Note: the PDK is modified. The flow below ran on IHP SG13G2 with a modified .lib file, in which the cells' delays, pin capacitances and power were randomly rescaled. The results are therefore not those of the original IHP SG13G2. The other PDK files (.lef, .gds, wire RC) are unchanged.

<file path="config.mk">
export PLATFORM = ihp-sg13g2
export DESIGN_NAME = serial_adder
export DESIGN_NICKNAME = d
export VERILOG_FILES = /design/src/rtl/serial_adder.sv
export SDC_FILE = /design/constraint.sdc
export NUM_CORES = 1
export LEC_CHECK = 0
export BUFFER_PORTS_ARGS = -buffer_cell sg13g2_buf_2
export CORE_ASPECT_RATIO = 0.75
export CORE_UTILIZATION = 37
export DETAILED_ROUTE_END_ITERATION = 10
export GPL_TIMING_DRIVEN = 0
export LIB_FILES = /design/modified/sg13g2_stdcell_typ_1p20V_25C.lib
export SYNTH_ARGS = -nofsm -noshare
export SYNTH_HDL_FRONTEND = slang
export SYNTH_SLANG_ARGS = --single-unit
</file>
<file path="constraint.sdc">
create_clock -name clk -period 3.7 [get_ports clk]
set_clock_uncertainty 0.15 [all_clocks]
set_input_delay 0 -clock clk [delete_from_list [all_inputs] [get_ports clk]]
set_output_delay 0 -clock clk [all_outputs]
set_load 0.005 [all_outputs]
</file>
<file path="src/rtl/serial_adder.sv">
// serial_adder: bit-serial WIDTH-bit adder with a start/busy/done handshake.
// Each RUN cycle feeds one operand bit pair plus the registered carry through
// a single 1-bit full adder cell, LSB first. The result is built in a shift
// register and published to sum/carry when DONE is entered.
// Optional feature macro: SERIAL_ADDER_OVF_EN adds the signed-overflow flag 'ovf'.

// 1-bit full adder cell
module serial_adder_fa (
  input  logic i_a,
  input  logic i_b,
  input  logic i_c,
  output logic o_s,
  output logic o_c
);
  assign o_s = i_a ^ i_b ^ i_c;
  assign o_c = (i_a & i_b) | (i_c & (i_a ^ i_b));
endmodule

module serial_adder #(
  parameter int WIDTH = 8
) (
  input  logic             clk,
  input  logic             rst,
  input  logic             start,
  input  logic [WIDTH-1:0] a_in,
  input  logic [WIDTH-1:0] b_in,
  input  logic             c_in,
  output logic             busy,
  output logic             done,
  output logic [WIDTH-1:0] sum,
`ifdef SERIAL_ADDER_OVF_EN
  output logic             carry,
  output logic             ovf
`else
  output logic             carry
`endif
);
  localparam int CW = $clog2(WIDTH + 1);

  typedef enum logic [1:0] {S_IDLE, S_RUN, S_DONE} state_t;

  state_t           r_state, w_state_nxt;
  logic [WIDTH-1:0] r_a_sh, r_b_sh, r_res, w_res_nxt;
  logic [WIDTH-1:0] r_sum;
  logic             r_carry;
  logic             r_cy;
  logic [CW-1:0]    r_cnt;
  logic             w_fa_s, w_fa_c, w_last;

  serial_adder_fa u_fa (
    .i_a (r_a_sh[0]),
    .i_b (r_b_sh[0]),
    .i_c (r_cy),
    .o_s (w_fa_s),
    .o_c (w_fa_c)
  );

  // Counter reaches WIDTH-1 on the final bit; it holds up to WIDTH so never wraps.
  assign w_last = (r_cnt == CW'(WIDTH - 1));

  // New sum bit enters at the MSB so the full result ends right-aligned.
  generate
    if (WIDTH == 1) begin : g_res1
      assign w_res_nxt = w_fa_s;
    end else begin : g_resn
      assign w_res_nxt = {w_fa_s, r_res[WIDTH-1:1]};
    end
  endgenerate

  assign sum   = r_sum;
  assign carry = r_carry;

  // State register
  always_ff @(posedge clk or posedge rst) begin
    if (rst) r_state <= S_IDLE;
    else     r_state <= w_state_nxt;
  end

  // Next-state and handshake outputs; start outside IDLE is simply dropped
  always_comb begin
    w_state_nxt = r_state;
    busy        = 1'b0;
    done        = 1'b0;
    case (r_state)
      S_IDLE: if (start) w_state_nxt = S_RUN;
      S_RUN: begin
        busy = 1'b1;
        if (w_last) w_state_nxt = S_DONE;
      end
      S_DONE: begin
        done        = 1'b1;
        w_state_nxt = S_IDLE;
      end
      default: w_state_nxt = S_IDLE;
    endcase
  end

  // Operand shifting, carry flop, bit counter and result capture
  always_ff @(posedge clk or posedge rst) begin
    if (rst) begin
      r_a_sh  <= '0;
      r_b_sh  <= '0;
      r_res   <= '0;
      r_cy    <= 1'b0;
      r_cnt   <= '0;
      r_sum   <= '0;
      r_carry <= 1'b0;
    end else begin
      case (r_state)
        S_IDLE: begin
          if (start) begin
            r_a_sh <= a_in;
            r_b_sh <= b_in;
            r_cy   <= c_in;
            r_cnt  <= '0;
          end
        end
        S_RUN: begin
          r_a_sh <= r_a_sh >> 1;
          r_b_sh <= r_b_sh >> 1;
          r_cy   <= w_fa_c;
          r_res  <= w_res_nxt;
          r_cnt  <= r_cnt + CW'(1);
          // Publish on the same edge that enters DONE so sum is valid with done
          if (w_last) begin
            r_sum   <= w_res_nxt;
            r_carry <= w_fa_c;
          end
        end
        default: ;
      endcase
    end
  end

`ifdef SERIAL_ADDER_OVF_EN
  logic r_ovf;
  assign ovf = r_ovf;

  // Signed overflow: carry into the MSB differs from carry out of it
  always_ff @(posedge clk or posedge rst) begin
    if (rst)                            r_ovf <= 1'b0;
    else if (r_state == S_RUN && w_last) r_ovf <= r_cy ^ w_fa_c;
  end
`endif

endmodule

</file>
<file path="ihp-sg13g2_excerpts/config.mk">
# Excerpt of ihp-sg13g2/config.mk
# A value set with ?= is a default, which the design's own settings replace.
export DONT_USE_CELLS += \
sg13g2_lgcp_1 \
sg13g2_sighold \
sg13g2_slgcp_1 \
sg13g2_dfrbp_2
export IO_PLACER_V ?= Metal2
export IO_PLACER_H ?= Metal3
export CORE_MARGIN ?= 17.5
export PLACE_DENSITY ?= 0.65
export MIN_ROUTING_LAYER    ?= Metal2
export MAX_ROUTING_LAYER    ?= Metal5
</file>
<file path="ihp-sg13g2_excerpts/tech.lef">
# Excerpt of ihp-sg13g2/lef/sg13g2_tech.lef
LAYER Metal2
  TYPE ROUTING ;
  DIRECTION VERTICAL ;
  PITCH 0.48 ;
  WIDTH 0.20 ;
END Metal2
LAYER Metal3
  TYPE ROUTING ;
  DIRECTION HORIZONTAL ;
  PITCH 0.42 ;
  WIDTH 0.20 ;
END Metal3
LAYER Metal4
  TYPE ROUTING ;
  DIRECTION VERTICAL ;
  PITCH 0.48 ;
  WIDTH 0.20 ;
END Metal4
LAYER Metal5
  TYPE ROUTING ;
  DIRECTION HORIZONTAL ;
  PITCH 0.42 ;
  WIDTH 0.20 ;
END Metal5
# Excerpt of ihp-sg13g2/lef/sg13g2_stdcell.lef
SITE CoreSite
  CLASS CORE ;
  SIZE 0.48 BY 3.78 ;
END CoreSite
</file>
<file path="ihp-sg13g2_excerpts/setRC.tcl">
# Excerpt of ihp-sg13g2/setRC.tcl
# kohm/um and pF/um, for estimates until the routed wires are extracted.
set_layer_rc -layer Metal2 -resistance 2.53519E-03 -capacitance 1.69121E-04
set_layer_rc -layer Metal3 -resistance 1.54329E-03 -capacitance 1.82832E-04
set_layer_rc -layer Metal4 -resistance 6.31424E-04 -capacitance 1.66454E-04
set_layer_rc -layer Metal5 -resistance 6.84051E-04 -capacitance 8.57431E-05
set_wire_rc -signal -resistance 2.07259E-03 -capacitance 1.73072E-04
set_wire_rc -clock -resistance 2.48603E-03 -capacitance 1.44812E-04
</file>
<file path="ihp-sg13g2_excerpts/modified/cells.lib">
/* modified .lib (not the original values) */
/* Excerpt of the modified library that the flow read. Cells: for some kinds of gate, the type with
   the most total area after synthesis of the first run. Some cells of the worst setup path after
   synthesis of the first run are included. Delay tables are given for some arcs of that path, cut
   to the rows and columns near its slews and loads. Of an arc's conditions, only those that set its
   delay on the path are kept. Further tables are examples, with their first few index points only.
   Everything else is left out. */
/* /design/modified/sg13g2_stdcell_typ_1p20V_25C.lib (modified) */
library (sg13g2_stdcell_typ_1p20V_25C) {
  delay_model : table_lookup;
  capacitive_load_unit (1,pf);
  leakage_power_unit : "1pW";
  time_unit : "1ns";
  voltage_unit : "1V";
  input_threshold_pct_fall : 50;
  input_threshold_pct_rise : 50;
  nom_voltage : 1.2;
  output_threshold_pct_fall : 50;
  output_threshold_pct_rise : 50;
  slew_lower_threshold_pct_fall : 20;
  slew_lower_threshold_pct_rise : 20;
  slew_upper_threshold_pct_fall : 80;
  slew_upper_threshold_pct_rise : 80;
  power_lut_template (POWER_7x7ds1) {
    variable_1 : input_transition_time;
    variable_2 : total_output_net_capacitance;
  }
  lu_table_template (TIMING_DELAY_7x7ds1) {
    variable_1 : input_net_transition;
    variable_2 : total_output_net_capacitance;
  }
  power_lut_template (passive_POWER_7x1ds1) {
    variable_1 : input_transition_time;
  }
  cell (sg13g2_a221oi_1) {
    area : 14.5152;
    cell_leakage_power : 225.734;
    pin (Y) {
      direction : "output";
      function : "!((A1*A2)+(B1*B2)+C1)";
      timing () {
        related_pin : "A1";
        timing_sense : negative_unate;
        timing_type : combinational;
        cell_rise (TIMING_DELAY_7x7ds1) {
          index_1 ("0.0186, 0.0966, 0.174");
          index_2 ("0.001, 0.0234, 0.039");
          values ( \
            "0.160185, 0.461025, 0.667382", \
            "0.202706, 0.5067, 0.713569", \
            "0.232216, 0.54113, 0.748439" \
          );
        }
      }
    }
    pin (A1) {
      direction : "input";
      capacitance : 0.00240291;
    }
    pin (A2) {
      direction : "input";
      capacitance : 0.002432;
    }
    pin (B1) {
      direction : "input";
      capacitance : 0.00236887;
    }
    pin (B2) {
      direction : "input";
      capacitance : 0.00244668;
    }
    pin (C1) {
      direction : "input";
      capacitance : 0.00231328;
    }
  }
  cell (sg13g2_buf_2) {
    area : 9.072;
    cell_leakage_power : 196.069;
    pin (X) {
      direction : "output";
      function : "A";
      timing () {
        related_pin : "A";
        timing_sense : positive_unate;
        timing_type : combinational;
        cell_rise (TIMING_DELAY_7x7ds1) {
          index_1 ("0.0186, 0.0966, 0.174");
          index_2 ("0.001, 0.0468");
          values ( \
            "0.0644785, 0.145132", \
            "0.107535, 0.189431", \
            "0.135393, 0.218993" \
          );
        }
      }
    }
    pin (A) {
      direction : "input";
      capacitance : 0.00285499;
    }
  }
  cell (sg13g2_dfrbpq_1) {
    area : 48.9888;
    cell_leakage_power : 479.885;
    pin (Q) {
      direction : "output";
      function : "IQ";
      timing () {
        related_pin : "CLK";
        timing_sense : non_unate;
        timing_type : rising_edge;
        cell_rise (TIMING_DELAY_7x7ds1) {
          index_1 ("0.0186, 0.0966");
          index_2 ("0.001, 0.0234, 0.039");
          values ( \
            "0.254789, 0.361136, 0.431741", \
            "0.316029, 0.423314, 0.494108" \
          );
        }
      }
    }
    pin (CLK) {
      direction : "input";
      capacitance : 0.00227114;
      internal_power () {
        rise_power (passive_POWER_7x1ds1) {
          index_1 ("0.0186, 0.0966, 0.174");
          values ( \
            "0.0100526, 0.00970106, 0.00972508" \
          );
        }
      }
    }
    pin (D) {
      direction : "input";
      capacitance : 0.00116409;
    }
    pin (RESET_B) {
      direction : "input";
      capacitance : 0.00417106;
    }
    ff (IQ,IQN) {
      clear : "RESET_B'";
      clocked_on : "CLK";
      next_state : "D";
    }
  }
  cell (sg13g2_inv_1) {
    area : 5.4432;
    cell_leakage_power : 67.4134;
    pin (Y) {
      direction : "output";
      function : "!(A)";
    }
    pin (A) {
      direction : "input";
      capacitance : 0.00223661;
    }
  }
  cell (sg13g2_inv_8) {
    area : 18.144;
    pin (Y) {
      direction : "output";
      function : "!(A)";
      timing () {
        related_pin : "A";
        timing_sense : negative_unate;
        timing_type : combinational;
        cell_rise (TIMING_DELAY_7x7ds1) {
          index_1 ("0.0966, 0.174");
          index_2 ("0.001, 0.1872");
          values ( \
            "0.0531878, 0.224817", \
            "0.0647878, 0.284374" \
          );
        }
      }
    }
    pin (A) {
      direction : "input";
      capacitance : 0.0175115;
    }
  }
  cell (sg13g2_mux2_1) {
    area : 18.144;
    cell_leakage_power : 335.021;
    pin (X) {
      direction : "output";
      function : "(!S*A0)+(S*A1)";
      timing () {
        related_pin : "S";
        timing_sense : negative_unate;
        timing_type : combinational;
        when : "(A0 * !A1)";
        cell_fall (TIMING_DELAY_7x7ds1) {
          index_1 ("0.0186, 0.0966, 0.174");
          index_2 ("0.001, 0.0234");
          values ( \
            "0.216227, 0.319307", \
            "0.268308, 0.371275", \
            "0.301495, 0.404279" \
          );
        }
      }
      internal_power () {
        related_pin : "S";
        rise_power (POWER_7x7ds1) {
          index_1 ("0.0186, 0.0966, 0.174");
          index_2 ("0.001, 0.0234");
          values ( \
            "0.0115275, 0.0120109", \
            "0.0114115, 0.0118703", \
            "0.0113719, 0.0117408" \
          );
        }
      }
    }
    pin (A0) {
      direction : "input";
      capacitance : 0.00236347;
    }
    pin (A1) {
      direction : "input";
      capacitance : 0.00245192;
    }
    pin (S) {
      direction : "input";
      capacitance : 0.00429276;
    }
  }
  cell (sg13g2_nand3_1) {
    area : 9.072;
    cell_leakage_power : 106.365;
    pin (Y) {
      direction : "output";
      function : "!(A*B*C)";
      timing () {
        related_pin : "B";
        timing_sense : negative_unate;
        timing_type : combinational;
        cell_fall (TIMING_DELAY_7x7ds1) {
          index_1 ("0.0966, 0.174");
          index_2 ("0.001, 0.0234");
          values ( \
            "0.164946, 0.463975", \
            "0.200589, 0.529591" \
          );
        }
      }
    }
    pin (A) {
      direction : "input";
      capacitance : 0.00236141;
    }
    pin (B) {
      direction : "input";
      capacitance : 0.00246778;
    }
    pin (C) {
      direction : "input";
      capacitance : 0.00244292;
    }
  }
  cell (sg13g2_nor2_1) {
    area : 7.2576;
    cell_leakage_power : 67.9973;
    pin (Y) {
      direction : "output";
      function : "!(A+B)";
      timing () {
        related_pin : "A";
        timing_sense : negative_unate;
        timing_type : combinational;
        cell_rise (TIMING_DELAY_7x7ds1) {
          index_1 ("0.0186, 0.0966, 0.174");
          index_2 ("0.001, 0.0234, 0.039");
          values ( \
            "0.0549517, 0.226521, 0.344132", \
            "0.0859499, 0.267292, 0.385299", \
            "0.102793, 0.302867, 0.422378" \
          );
        }
      }
    }
    pin (A) {
      direction : "input";
      capacitance : 0.00316231;
    }
    pin (B) {
      direction : "input";
      capacitance : 0.00303582;
    }
  }
  cell (sg13g2_o21ai_1) {
    area : 9.072;
    cell_leakage_power : 96.2464;
    pin (Y) {
      direction : "output";
      function : "!((A1+A2)*B1)";
      timing () {
        related_pin : "A1";
        timing_sense : negative_unate;
        timing_type : combinational;
        cell_rise (TIMING_DELAY_7x7ds1) {
          index_1 ("0.0186, 0.0966");
          index_2 ("0.001, 0.0234");
          values ( \
            "0.0942465, 0.315314", \
            "0.134441, 0.361005" \
          );
        }
      }
      internal_power () {
        related_pin : "B1";
        rise_power (POWER_7x7ds1) {
          index_1 ("0.0186, 0.0966, 0.174");
          index_2 ("0.001, 0.0234");
          values ( \
            "0.0022785, 0.00296946", \
            "0.00207216, 0.00265191", \
            "0.00227165, 0.00245729" \
          );
        }
      }
    }
    pin (A1) {
      direction : "input";
      capacitance : 0.00300068;
    }
    pin (A2) {
      direction : "input";
      capacitance : 0.00297313;
    }
    pin (B1) {
      direction : "input";
      capacitance : 0.00285657;
    }
  }
  cell (sg13g2_or3_2) {
    area : 14.5152;
    cell_leakage_power : 221.5;
    pin (X) {
      direction : "output";
      function : "(A+B+C)";
      timing () {
        related_pin : "C";
        timing_sense : positive_unate;
        timing_type : combinational;
        cell_fall (TIMING_DELAY_7x7ds1) {
          index_1 ("0.0966, 0.174, 0.3294");
          index_2 ("0.001, 0.0468, 0.078");
          values ( \
            "0.254773, 0.385691, 0.445268", \
            "0.293923, 0.426082, 0.485245", \
            "0.357136, 0.492935, 0.552583" \
          );
        }
      }
    }
    pin (A) {
      direction : "input";
      capacitance : 0.00289597;
    }
    pin (B) {
      direction : "input";
      capacitance : 0.00282412;
    }
    pin (C) {
      direction : "input";
      capacitance : 0.00268432;
    }
  }
  cell (sg13g2_xnor2_1) {
    area : 14.5152;
    cell_leakage_power : 151.918;
    pin (Y) {
      direction : "output";
      function : "!(A^B)";
      timing () {
        related_pin : "A";
        timing_sense : non_unate;
        timing_type : combinational;
        cell_rise (TIMING_DELAY_7x7ds1) {
          index_1 ("0.0186, 0.0966");
          index_2 ("0.001, 0.0234, 0.039");
          values ( \
            "0.104441, 0.357917, 0.530586", \
            "0.157321, 0.419679, 0.593048" \
          );
        }
      }
    }
    pin (A) {
      direction : "input";
      capacitance : 0.00624019;
    }
    pin (B) {
      direction : "input";
      capacitance : 0.00564802;
    }
  }
}
</file>
(results with the modified .lib)
* After elaboration in Yosys (flattened, before gate mapping) *
Cells that the tools add are included.

storage, ports and cells
  register bits after elaboration = 40
  bits of input ports = 20
  output and inout bits = 11

cells by class
  add/sub/neg operators = 1
  eq/ne operators = 5
  mux-type cells = 13
  bitwise operators = 5
  reduce and logical (&&, ||, !) cells = 5

operators by type and width
  operator                                             number
  one-hot mux 8 bit (2 select lines)                   2
  two-way mux 8 bit                                    2
  one-hot mux 4 bit (2 select lines)                   1
  AND reduction 2 bit                                  3
  adder 4 x 1 -> 4 bit, second input constant          1
  equality test 4 x 3 -> 1 bit, second input constant  1
  two-way mux 2 bit                                    2
  two-way mux 4 bit                                    1
  != test 2 bit, second input constant                 2
  one-hot mux 2 bit (2 select lines)                   1
  two-way mux 1 bit                                    3
  bitwise AND 1 bit                                    2
  equality test 2 x 1 -> 1 bit, second input constant  1
  equality test 2 bit, second input constant           1
  zero test 2 bit                                      1
  one-hot mux 1 bit (2 select lines)                   1
  nonzero test 2 bit                                   1
  XOR 1 bit                                            2
  OR 1 bit                                             1

* Depth between registers and ports, before layout *
Gate-level depths: netlist of the first run.

  depth in word-level cells = 4
  gate-level depth with buffers = 5
  gate-level depth less buffers = 4

* Modules after synthesis *
From an unflattened synthesis of the first run, not the netlist that was laid out.

second synthesis, totals
  cell total of the unflattened synthesis = 131
  area, all modules = 3175.1 µm²

by module, submodules not included
  module           instances  cells each  area each (µm²)  sequential area each (µm²)
  serial_adder     1          126         3122.5           1910.6
  serial_adder_fa  1          5           52.6             0.0

* Worst setup path after synthesis of the first run *
No wires, ideal clock.

  path type = flip-flop to flip-flop
  from = register r_cnt[1]
  to = register r_sum[7] (netlist: sum[7])
  setup time = 210 ps
  arrival time = 1298 ps
  path slack = 2042 ps
  cell stages (with the launch flop) = 5
  period minus slack after synthesis = 1658 ps
  path through = dfrbpq_1 nand3_1 or3_2 inv_8 mux2_1

on the way
  word-level cells in the longest chain between the ends = 2

RTL lines
  item                                  RTL line  text
  start: declaration                    47        logic [CW-1:0] r_cnt;
  start signal: assignment              123       r_cnt <= r_cnt + CW'(1);
  equality test 4 x 3 -> 1 bit          59        assign w_last = (r_cnt == CW'(WIDTH - 1));
  AND reduction 2 bit (no source line)  -
  end signal: assignment                126       r_sum <= w_res_nxt;
  end: declaration                      44        logic [WIDTH-1:0] r_sum;

No other way between the ends.
A chain may end at the register's enable or synchronous reset.

* Worst setup path after layout of the first run *
  from = register r_state[0]
  to = register r_b_sh[4]

on the way
  word-level cells in the longest chain between the ends = 3
  elaborated cells between the ends (all ways) = 6
  classes of those cells = eq/ne: 2; mux: 1; reduce/logical: 3

RTL lines
  item                                                                         RTL line  text
  start: declaration                                                           42        state_t r_state, w_state_nxt;
  start signal: assignment                                                     76        else r_state <= w_state_nxt;
  equality test 2 x 1 -> 1 bit / zero test 2 bit (equally long branches)       109       case (r_state)
  nonzero test 2 bit (no source line) / != test 2 bit (equally long branches)  -
  AND reduction 2 bit (no source line)                                         -
  end signal: assignment                                                       113       r_b_sh <= b_in;
  end signal: assignment                                                       120       r_b_sh <= r_b_sh >> 1;
  end: declaration                                                             43        logic [WIDTH-1:0] r_a_sh, r_b_sh, r_res, w_res_nxt;

Parallel ways exist; a longest one is shown, timed or not.

* Cells and area after synthesis of the first run, for the excerpt's cell types *
cells by type
  library cell                   number  total area (µm²)
  dfrbpq_1                       39      1910.6
  mux2_1                         44      798.3
  o21ai_1                        7       63.5
  nand3_1                        5       45.4
  inv_1                          8       43.5
  buf_2                          4       36.3
  nor2_1                         5       36.3
  xnor2_1                        2       29.0
  inv_8                          1       18.1
  a221oi_1                       1       14.5
  or3_2                          1       14.5
  types not in the excerpt (12)  16      172.4
  all cells                      133     3182.5

* Worst setup path after synthesis of the first run, arc by arc *
No wires, ideal clock.

launch
  path type = flip-flop to flip-flop
  clock arrival at the launching flip-flop = 0.0000 ns

arcs
  library cell  timing arc  transitions   input transition (ns)  load (pF)  cell delay (ns)
  dfrbpq_1      CLK -> Q    rise -> rise  0.0000                 0.0136     0.2996
  nand3_1       B -> Y      rise -> fall  0.1065                 0.0078     0.2621
  or3_2         C -> X      fall -> fall  0.2115                 0.0323     0.4001
  inv_8         A -> Y      fall -> rise  0.1287                 0.0272     0.0849
  mux2_1        S -> X      rise -> fall  0.0697                 0.0012     0.2511

at the end point
  arrival time = 1.2979 ns
  required time = 3.3401 ns
  path slack = 2.0423 ns

(results with the modified .lib)
==> out/metrics.cfg, run 1 <==
[status]
outcome=finished clean

[grt]
antenna_found_initial=0
grt_pass1_vias=1292
grt_overflow=0
grtUsageTotal_pct=4.639
grt_pass1_wl_um=8280
grt_max_degree=9

[sta]
drv_fanout=0
fin_crit_ps=2010
drv_slew=0
rsz0062_at_grt=no
fin_crit_sh_pct=54.31
slew-limit-headroom_pct=87.73
setup_viol=0
timing.hold.ws_ps=13.84
clock.fmax_mhz=497.6
timing.final.ws_setup_ps=1690
hold_viol_final=0
fin_tns_setup_ps=0
tightest_slew_ps=307.7

[setup_path]
cp.arrival_ps=1920
path_cells=nor2_1, nor2_2, buf_2, buf_1, mux2_1
critical-path-slowest-cell=dfrbpq_1
r2r_slack_ps=1690
required_ps=3610
crit_path_max_incr_delay_ps=410
worstPathMaxFanout=8
cp-start-kind=flip-flop
timing_worst_setup_path_type=reg2reg
cp-end-kind=flip-flop

[cells_and_area]
final_nets=212
area_growth_pct=19.27
drive_gt1_share_pct=25.65
n_antenna_cell=0
post-route-util_pct=47.12
final_common_cell=mux2_1
most-common-layout-cells=mux2_1, dfrbpq_1, buf_2

[clocking]
cts.path.max_buffers=2
clkSinkCount=39
cts_setup_buffers=0
clk_pin_slew_worst_paths_ps=50
insertion_delay_ps=260
h-tree-depth=3
numCtsBuffers=9
cts-resized-gates=0
cts_tree=done
cts-root-buf=buf_4

[floorplan]
die_w_um=142.1
rows=20
ioPinCount=31
initial_core_util_pct=39.50
taps=0
core_um2=8056
die_area_um2=16390
die_height_um=115.3

[drt]
drc=0
final_antenna_net_count=0
first_iter_violations=105
wl_per_cell_um=26.73
viasPerCell=5.958
vias=1138
firstDrtPassIters=5
wirelength_um=5105

[logic_synthesis]
synth_flop_cell=dfrbpq_1
ys_ff_latch=39
avgSynthCellArea_um2=23.93
syn_inst=133
synth.distinct_cells=23
ys.warnings.count=1
yosysSeqAreaShare_pct=60.03
synth.cell_area_um2=3182
syn_nets=153

[run]
cap_viol_max_count=0

[min_path]
hp-class=in2reg

[placement]
dp_slack_ps=1715
place_hpwl_um=3856
place_congestion=0.4851
portBuffers=30

[power]
irDropWorstVdd_v=0.002607
powerDensity_nw_per_um2=425.0
p_leak_nw=265.7

-- critical path: cells and delay by family (launching register included) --
family,cells,cell delay [ps]
muxes,1,340
buffers and inverters,2,410
and+or+nand+nor,2,510
DFF,1,410
-- final timing paths --
check | start | endpoint | cells after the start
min | start | r_cy | 4
max reg2reg | r_state[0] | r_b_sh[4] | 5
min in group asynchronous | rst | sum[7] | 3
max | r_state[0] | r_b_sh[4] | 5
max in group asynchronous | rst | r_b_sh[4] | 5
min reg2reg | r_a_sh[7] | r_a_sh[7] | 2
-- power breakdown --
part / internal, W / switching, W / total (W)
combinational: 0.000406 / 0.000167 / 0.000573
clock: 0.000112 / 0.0000806 / 0.000193
sequential: 0.000770 / 0.0000774 / 0.000848
total: 0.00129 / 0.000325 / 0.00161
-- metal layers --
| metal | share of wire [%] | routed length (µm) | track usage, % |
|---|---|---|---|
| Metal5 | 0.16 | 8 | 0 |
| Metal4 | 3.9 | 200 | 0.1641 |
| Metal3 | 42 | 2128 | 7.074 |
| Metal2 | 54 | 2767 | 11.79 |
-- synthesized netlist by cell type (2+ instances only) --
master    number  share of area (%)
mux2_1        44                 25
dfrbpq_1      39                 60
inv_1          8                1.4
o21ai_1        7                2.0
nand3_1        5                1.4
nor2_1         5                1.1
buf_2          4                1.1
nor2b_1        3               0.86
mux2_2         2                1.3
nand2b_1       2               0.57
xnor2_1        2               0.91
-- flip-flops by register name (all words and copies together) (netlist names) --
register  flops
carry         1
r_a_sh        8
r_b_sh        8
r_cnt         4
r_cy          1
r_res         7
r_state       2
sum           8
-- timing repair --
action / in CTS / in global routing
hold buffers: 6 / 2
hold endpoints to repair: 4 / 2
setup endpoints to repair: 0 / 0
-- cell type report --
class / instances / area (µm²)
flip-flops and latches: 39 / 1911
multi-input cells: 80 / 1167
clock buffers: 10 / 137.9
plain buffers: 5 / 43.55
repair buffers: 48 / 475.4
fillers: 455 / 4260
inverters: 9 / 61.69
-- logic make-up after synthesis --
| kind of cell | count (synthesis) | share of synthesized area (%) |
|---|---|---|
| buf+inv | 14 | 3.307 |
| compound gates | 10 | 3.136 |
| xor+xnor | 2 | 0.9122 |
| mux | 46 | 26.34 |
| flops | 39 | 60.03 |
| simple gates | 22 | 6.271 |
-- metrics by stage --
step / cell area (µm²) / std cells / power, W
finish: 3796 / 191 / 0.001613
global route: 3796 / 191 / 0.001706
CTS: 3763 / 189 / 0.001630
detailed placement: 3527 / 173 / 0.001424
global placement: 3455 / 163 / 0.001390
floorplan: 3182 / 133 / 0.001275
(Power assumes the default switching activity.)
==> run 2, diff against run 1 <==
Clock period 3.7 ns to 1.9 ns, I/O delays scaled along.
(results with the modified .lib)
==> run 2 against run 1 <==
Cell count grew 2.6%. Count of clock-buffer cells in the layout did not move. Global-route usage is 0.079 points higher. Clock power rose by 94%.
==> out/metrics.cfg, run 2 (synthesized netlist as in run 1, its figures left out) <==
[sta]
rsz0062_at_grt=yes
fin_crit_sh_pct=95.53
fin_crit_ps=1815
tightest_slew_ps=243.9
clock.fmax_mhz=550.9
drv_slew=0
drv_fanout=0
setup_viol=0
hold_viol_final=0
slew-limit-headroom_pct=90.27
timing.final.ws_setup_ps=84.86

[cells_and_area]
final_cell_area_um2=3843
finalNonFillerCells=196
n_antenna_cell=0
multi_input_area_um2=1170
drive_gt1_share_pct=27.55
num-fill-cells=450
final_common_cell=mux2_1
final_nets=217
area_growth_pct=20.75
regArea_um2=1911
most-common-layout-cells=mux2_1, dfrbpq_1, buf_2

[clocking]
numCtsBuffers=9
insertion_delay_ps=260
cts_tree=done
h-tree-depth=3
clkSinkCount=39
cts-root-buf=buf_4
clk_pin_slew_worst_paths_ps=40
cts.path.max_buffers=2

[drt]
viasPerCell=5.934
first_iter_violations=90
final_antenna_net_count=0
wl_per_cell_um=26.78
firstDrtPassIters=4
wirelength_um=5249
drc=0
vias=1163

[grt]
grt_overflow=0
grt_max_degree=9
grt_pass1_vias=1305
grtUsageTotal_pct=4.718
antenna_found_initial=0
grt_pass1_wl_um=8388

[setup_path]
crit_family=buffers and inverters
path_cells=buf_1, buf_2, nor2_1, nand3_1, dlygate4sd3_1, o21ai_1
crit_path_start=r_state[1]
cp-start-kind=flip-flop
cp-end-kind=flip-flop
required_ps=1800
timing_worst_setup_path_type=reg2reg
rr_worst_depth=6
cp.arrival_ps=1710
critical-path-slowest-cell=dlygate4sd3_1
r2r_end=r_a_sh[7]
crit_path_max_incr_delay_ps=510
worstPathMaxFanout=8
crit_buf_inv=3
r2r_slack_ps=80
r2r-start=r_state[1]

[run]
cap_viol_max_count=0

[min_path]
worstHoldEndpoint=r_b_sh[1]
holdPathStages=3
holdCritStartpoint=b_in[1]
hp-class=in2reg

[power]
pwr-share-comb_pct=36.1
powerDensity_nw_per_um2=824.2
switching_power_w=0.0006429
p_sw_share_pct=20.30
irDropWorstVdd_v=0.005292
p_leak_nw=264.6
p_int_w=0.002524
clock_power_share_pct=11.8
seq_power_share_pct=52.1

[placement]
dp_slack_ps=-85.24
placed_area_um2=3527
portBuffers=30
place_hpwl_um=3856
placed_cells=173
place_congestion=0.4851

[floorplan]
rows=20
die_area_um2=16390
die_height_um=115.3
taps=0
ioPinCount=31
die_w_um=142.1
core_um2=8056
initial_core_util_pct=39.50

[status]
outcome=finished clean

==> run 2: cell types whose count changed in the layout (fill, tap and decap cells not counted) <==
cell / previous run / this run
buf_1: 12 / 14
buf_2: 34 / 37
inv_1: 8 / 7
inv_2: 0 / 1
nor2_1: 5 / 4
nor2_2: 1 / 2
==> run 2: worst max path at each step <==
stage | to | slack (ps) | depth (start not counted)
floorplan | sum[7] | 240 | 4
global placement | r_a_sh[5] | -170 | 2
detailed placement | r_b_sh[6] | -90 | 5
CTS | r_b_sh[5] | 5 | 6
global route | r_a_sh[1] | -20 | 6
finish | r_a_sh[7] | 80 | 6
==> run 2: stage by stage <==
step / hold WS [ps] / setup TNS, ps / power, W / utilization, %
2_1_floorplan: 26.59 / 0 / 0.002483 / -
3_3_place_gp: 128.8 / -6546 / 0.002706 / 42.88
3_5_place_dp: 154.4 / -542.7 / 0.002772 / 43.78
4_1_cts: 1.657 / 0 / 0.003180 / 46.91
5_1_grt: 7.173 / -27.90 / 0.003347 / 47.70
6_report: 19.50 / 0 / 0.003167 / 47.70
==> run 2: worst min-delay path: cells and delay by family <==
family / cells / cell delay [ps]
mux: 2 / 270
buf+inv: 1 / 60
==> run 2: routing by layer <==
metal	track usage, %	up-vias	wire [µm]
Metal5	0	-	26
Metal4	0.08203	4	117
Metal2	12.09	510	2945
Metal3	7.183	27	2160
Metal1	-	622	-
==> run 2: area by class of cell <==
class,instances,area share (%)
buffer,5,1.133
clock buffer,10,3.588
inverter,9,1.653
multi-input combinational,80,30.45
sequential,39,49.72
timing repair buffer,53,13.46
==> run 2: power by group through the flow <==
stage	logic [W]	clock network, W	registers [W]
3_5_place_dp	0.00111	0	0.00166
3_3_place_gp	0.00106	0	0.00165
5_1_grt	0.00124	0.000417	0.00169
6_report	0.00114	0.000374	0.00165
2_1_floorplan	0.000868	0	0.00162
4_1_cts	0.00114	0.000389	0.00166
==> run 2: repair_timing <==
action	in CTS	in global routing
pin swaps	2	2
endpoints found under the hold margin	4	2
gates resized for setup	1	4
hold buffers	6	2
setup buffers	2	3
setup endpoints to repair	11	23
==> run 3, diff against run 2 <==
Settings changed: CTS_BUF_LIST set to sg13g2_buf_16, REMOVE_ABC_BUFFERS set to 1.
(results with the modified .lib)
==> run 3 against run 2 <==
Cell count fell by 1.0%. First-iteration DRC count rose by 16%. Die area did not move. Setup slack got worse by 31 ps. Via count fell by 0.86%. Maximum frequency fell by 1.7%. Final area rose by 7.1%. Register-to-register slack got worse by 30 ps. Hold slack improved by 64 ps. Clock power rose to 2.9 times the previous value. Non-clock buffer count fell by 2. Critical path type unchanged. Largest cell class unchanged.
==> out/metrics.cfg, run 3 (synthesized netlist as in run 1, its figures left out) <==
[status]
outcome=finished clean

[grt]
grt_max_degree=9
grtUsageTotal_pct=4.767
antenna_found_initial=0
grt_pass1_vias=1307
grt_overflow=0
grt_pass1_wl_um=8388

[clocking]
insertion_delay_ps=190
cts-root-buf=buf_16
h-tree-depth=3
clkSinkCount=39
cts_tree=done
cts.path.max_buffers=2
numCtsBuffers=9
clk_pin_slew_worst_paths_ps=20

[setup_path]
cp-start-kind=flip-flop
critical-path-slowest-cell=dfrbpq_2
path_cells=nand2b_1, buf_2, buf_8, or3_2, inv_8, mux2_1
crit_family=simple AND/OR/NAND/NOR gates
crit_buf_inv=3
cp.arrival_ps=1680
worstPathMaxFanout=7
cp-end-kind=flip-flop
crit_path_max_incr_delay_ps=360
required_ps=1740
timing_worst_setup_path_type=reg2reg

[sta]
setup_viol=0
timing.final.ws_setup_ps=53.41
tightest_slew_ps=279.2
fin_tns_setup_ps=0
hold_viol_final=0
fin_crit_sh_pct=97.19
clock.fmax_mhz=541.5
fin_crit_ps=1847
drv_slew=0
slew-limit-headroom_pct=88.87
drv_fanout=0

[placement]
place_congestion=0.4842
placed_cells=172
place_hpwl_um=3911
dp_slack_ps=-434.1
placed_area_um2=3513
portBuffers=30

[cells_and_area]
final_common_cell=mux2_1
area_growth_pct=29.36
finalNonFillerCells=194
final_cell_area_um2=4117
drive_gt1_share_pct=29.38
n_antenna_cell=0
num-fill-cells=441
final_nets=215
post-route-util_pct=51.10
most-common-layout-cells=mux2_1, dfrbpq_1, buf_2

[power]
irDropWorstVdd_v=0.007337
p_leak_nw=258.7
powerDensity_nw_per_um2=960.2

[floorplan]
ioPinCount=31
die_height_um=115.3
core_um2=8056
taps=0
rows=20
die_area_um2=16390
die_w_um=142.1
initial_core_util_pct=39.50

[run]
cap_viol_max_count=0

[drt]
vias=1153
wl_per_cell_um=27.69
wirelength_um=5372
first_iter_violations=104
viasPerCell=5.943
drc=0
final_antenna_net_count=0
firstDrtPassIters=4

[min_path]
hp-class=in2reg

## run 3: cell types whose count changed in the layout (fill, tap and decap cells not counted), sizes merged
cell | previous run | this run
dlygate4sd3 | 8 | 5
inv | 9 | 10
## run 3: tightest hold or removal path, stage by stage
cell	delay, ps
buf_2	60
mux2_1	130
mux2_1	140
## run 3: power breakdown
group	internal [W]	switching (W)
Combinational	0.000854	0.000356
Clock	0.000837	0.000252
Sequential	0.00151	0.000147
## run 3: layout make-up
class                   instances  area [µm²]  area share, %
clock inverters                 1       5.443         0.1322
inverters                       9       63.50          1.543
multi-input cells              80        1170          28.43
repair buffers                 56       555.2          13.49
clock buffers                   9       408.2          9.916
flip-flops and latches         39        1914          46.50
## run 3: path summary, 6_finish.rpt
kind,start,endpoint,slack (ps),cells after the start
worst min register to register,carry,carry,370,1
worst max register to register,r_state[0],sum[0],50,6
worst max-delay path,r_state[0],sum[0],50,6
max in group asynchronous,rst,r_a_sh[6],850,5
min in group asynchronous,rst,r_state[1],280,4
worst min-delay path,b_in[6],r_b_sh[6],80,3
## run 3: what timing repair did
action / 4_1_cts / 5_1_grt
resized for setup: 9 / 7
hold buffers: 5 / 0
pin swaps: 1 / 3
hold endpoints to repair: 3 / 0
setup buffers: 5 / 4
endpoints found under the setup margin: 29 / 21
## run 3: stage by stage
| stage | hold WS (ps) | power [W] |
|---|---|---|
| finish | 83.23 | 0.003953 |
| global route | 75.06 | 0.004142 |
| CTS | 75.31 | 0.003948 |
| detailed placement | 154.1 | 0.002765 |
| global placement | 130.7 | 0.002766 |
| floorplan | 26.59 | 0.002500 |
## run 3: metal layers
layer / wire, µm / vias to the layer above / global-route usage, %
Metal3: 2377 / 17 / 7.467
Metal1: - / 621 / -
Metal2: 2942 / 515 / 11.98
Metal4: 52 / 0 / 0.05469
Metal5: 0 / - / 0
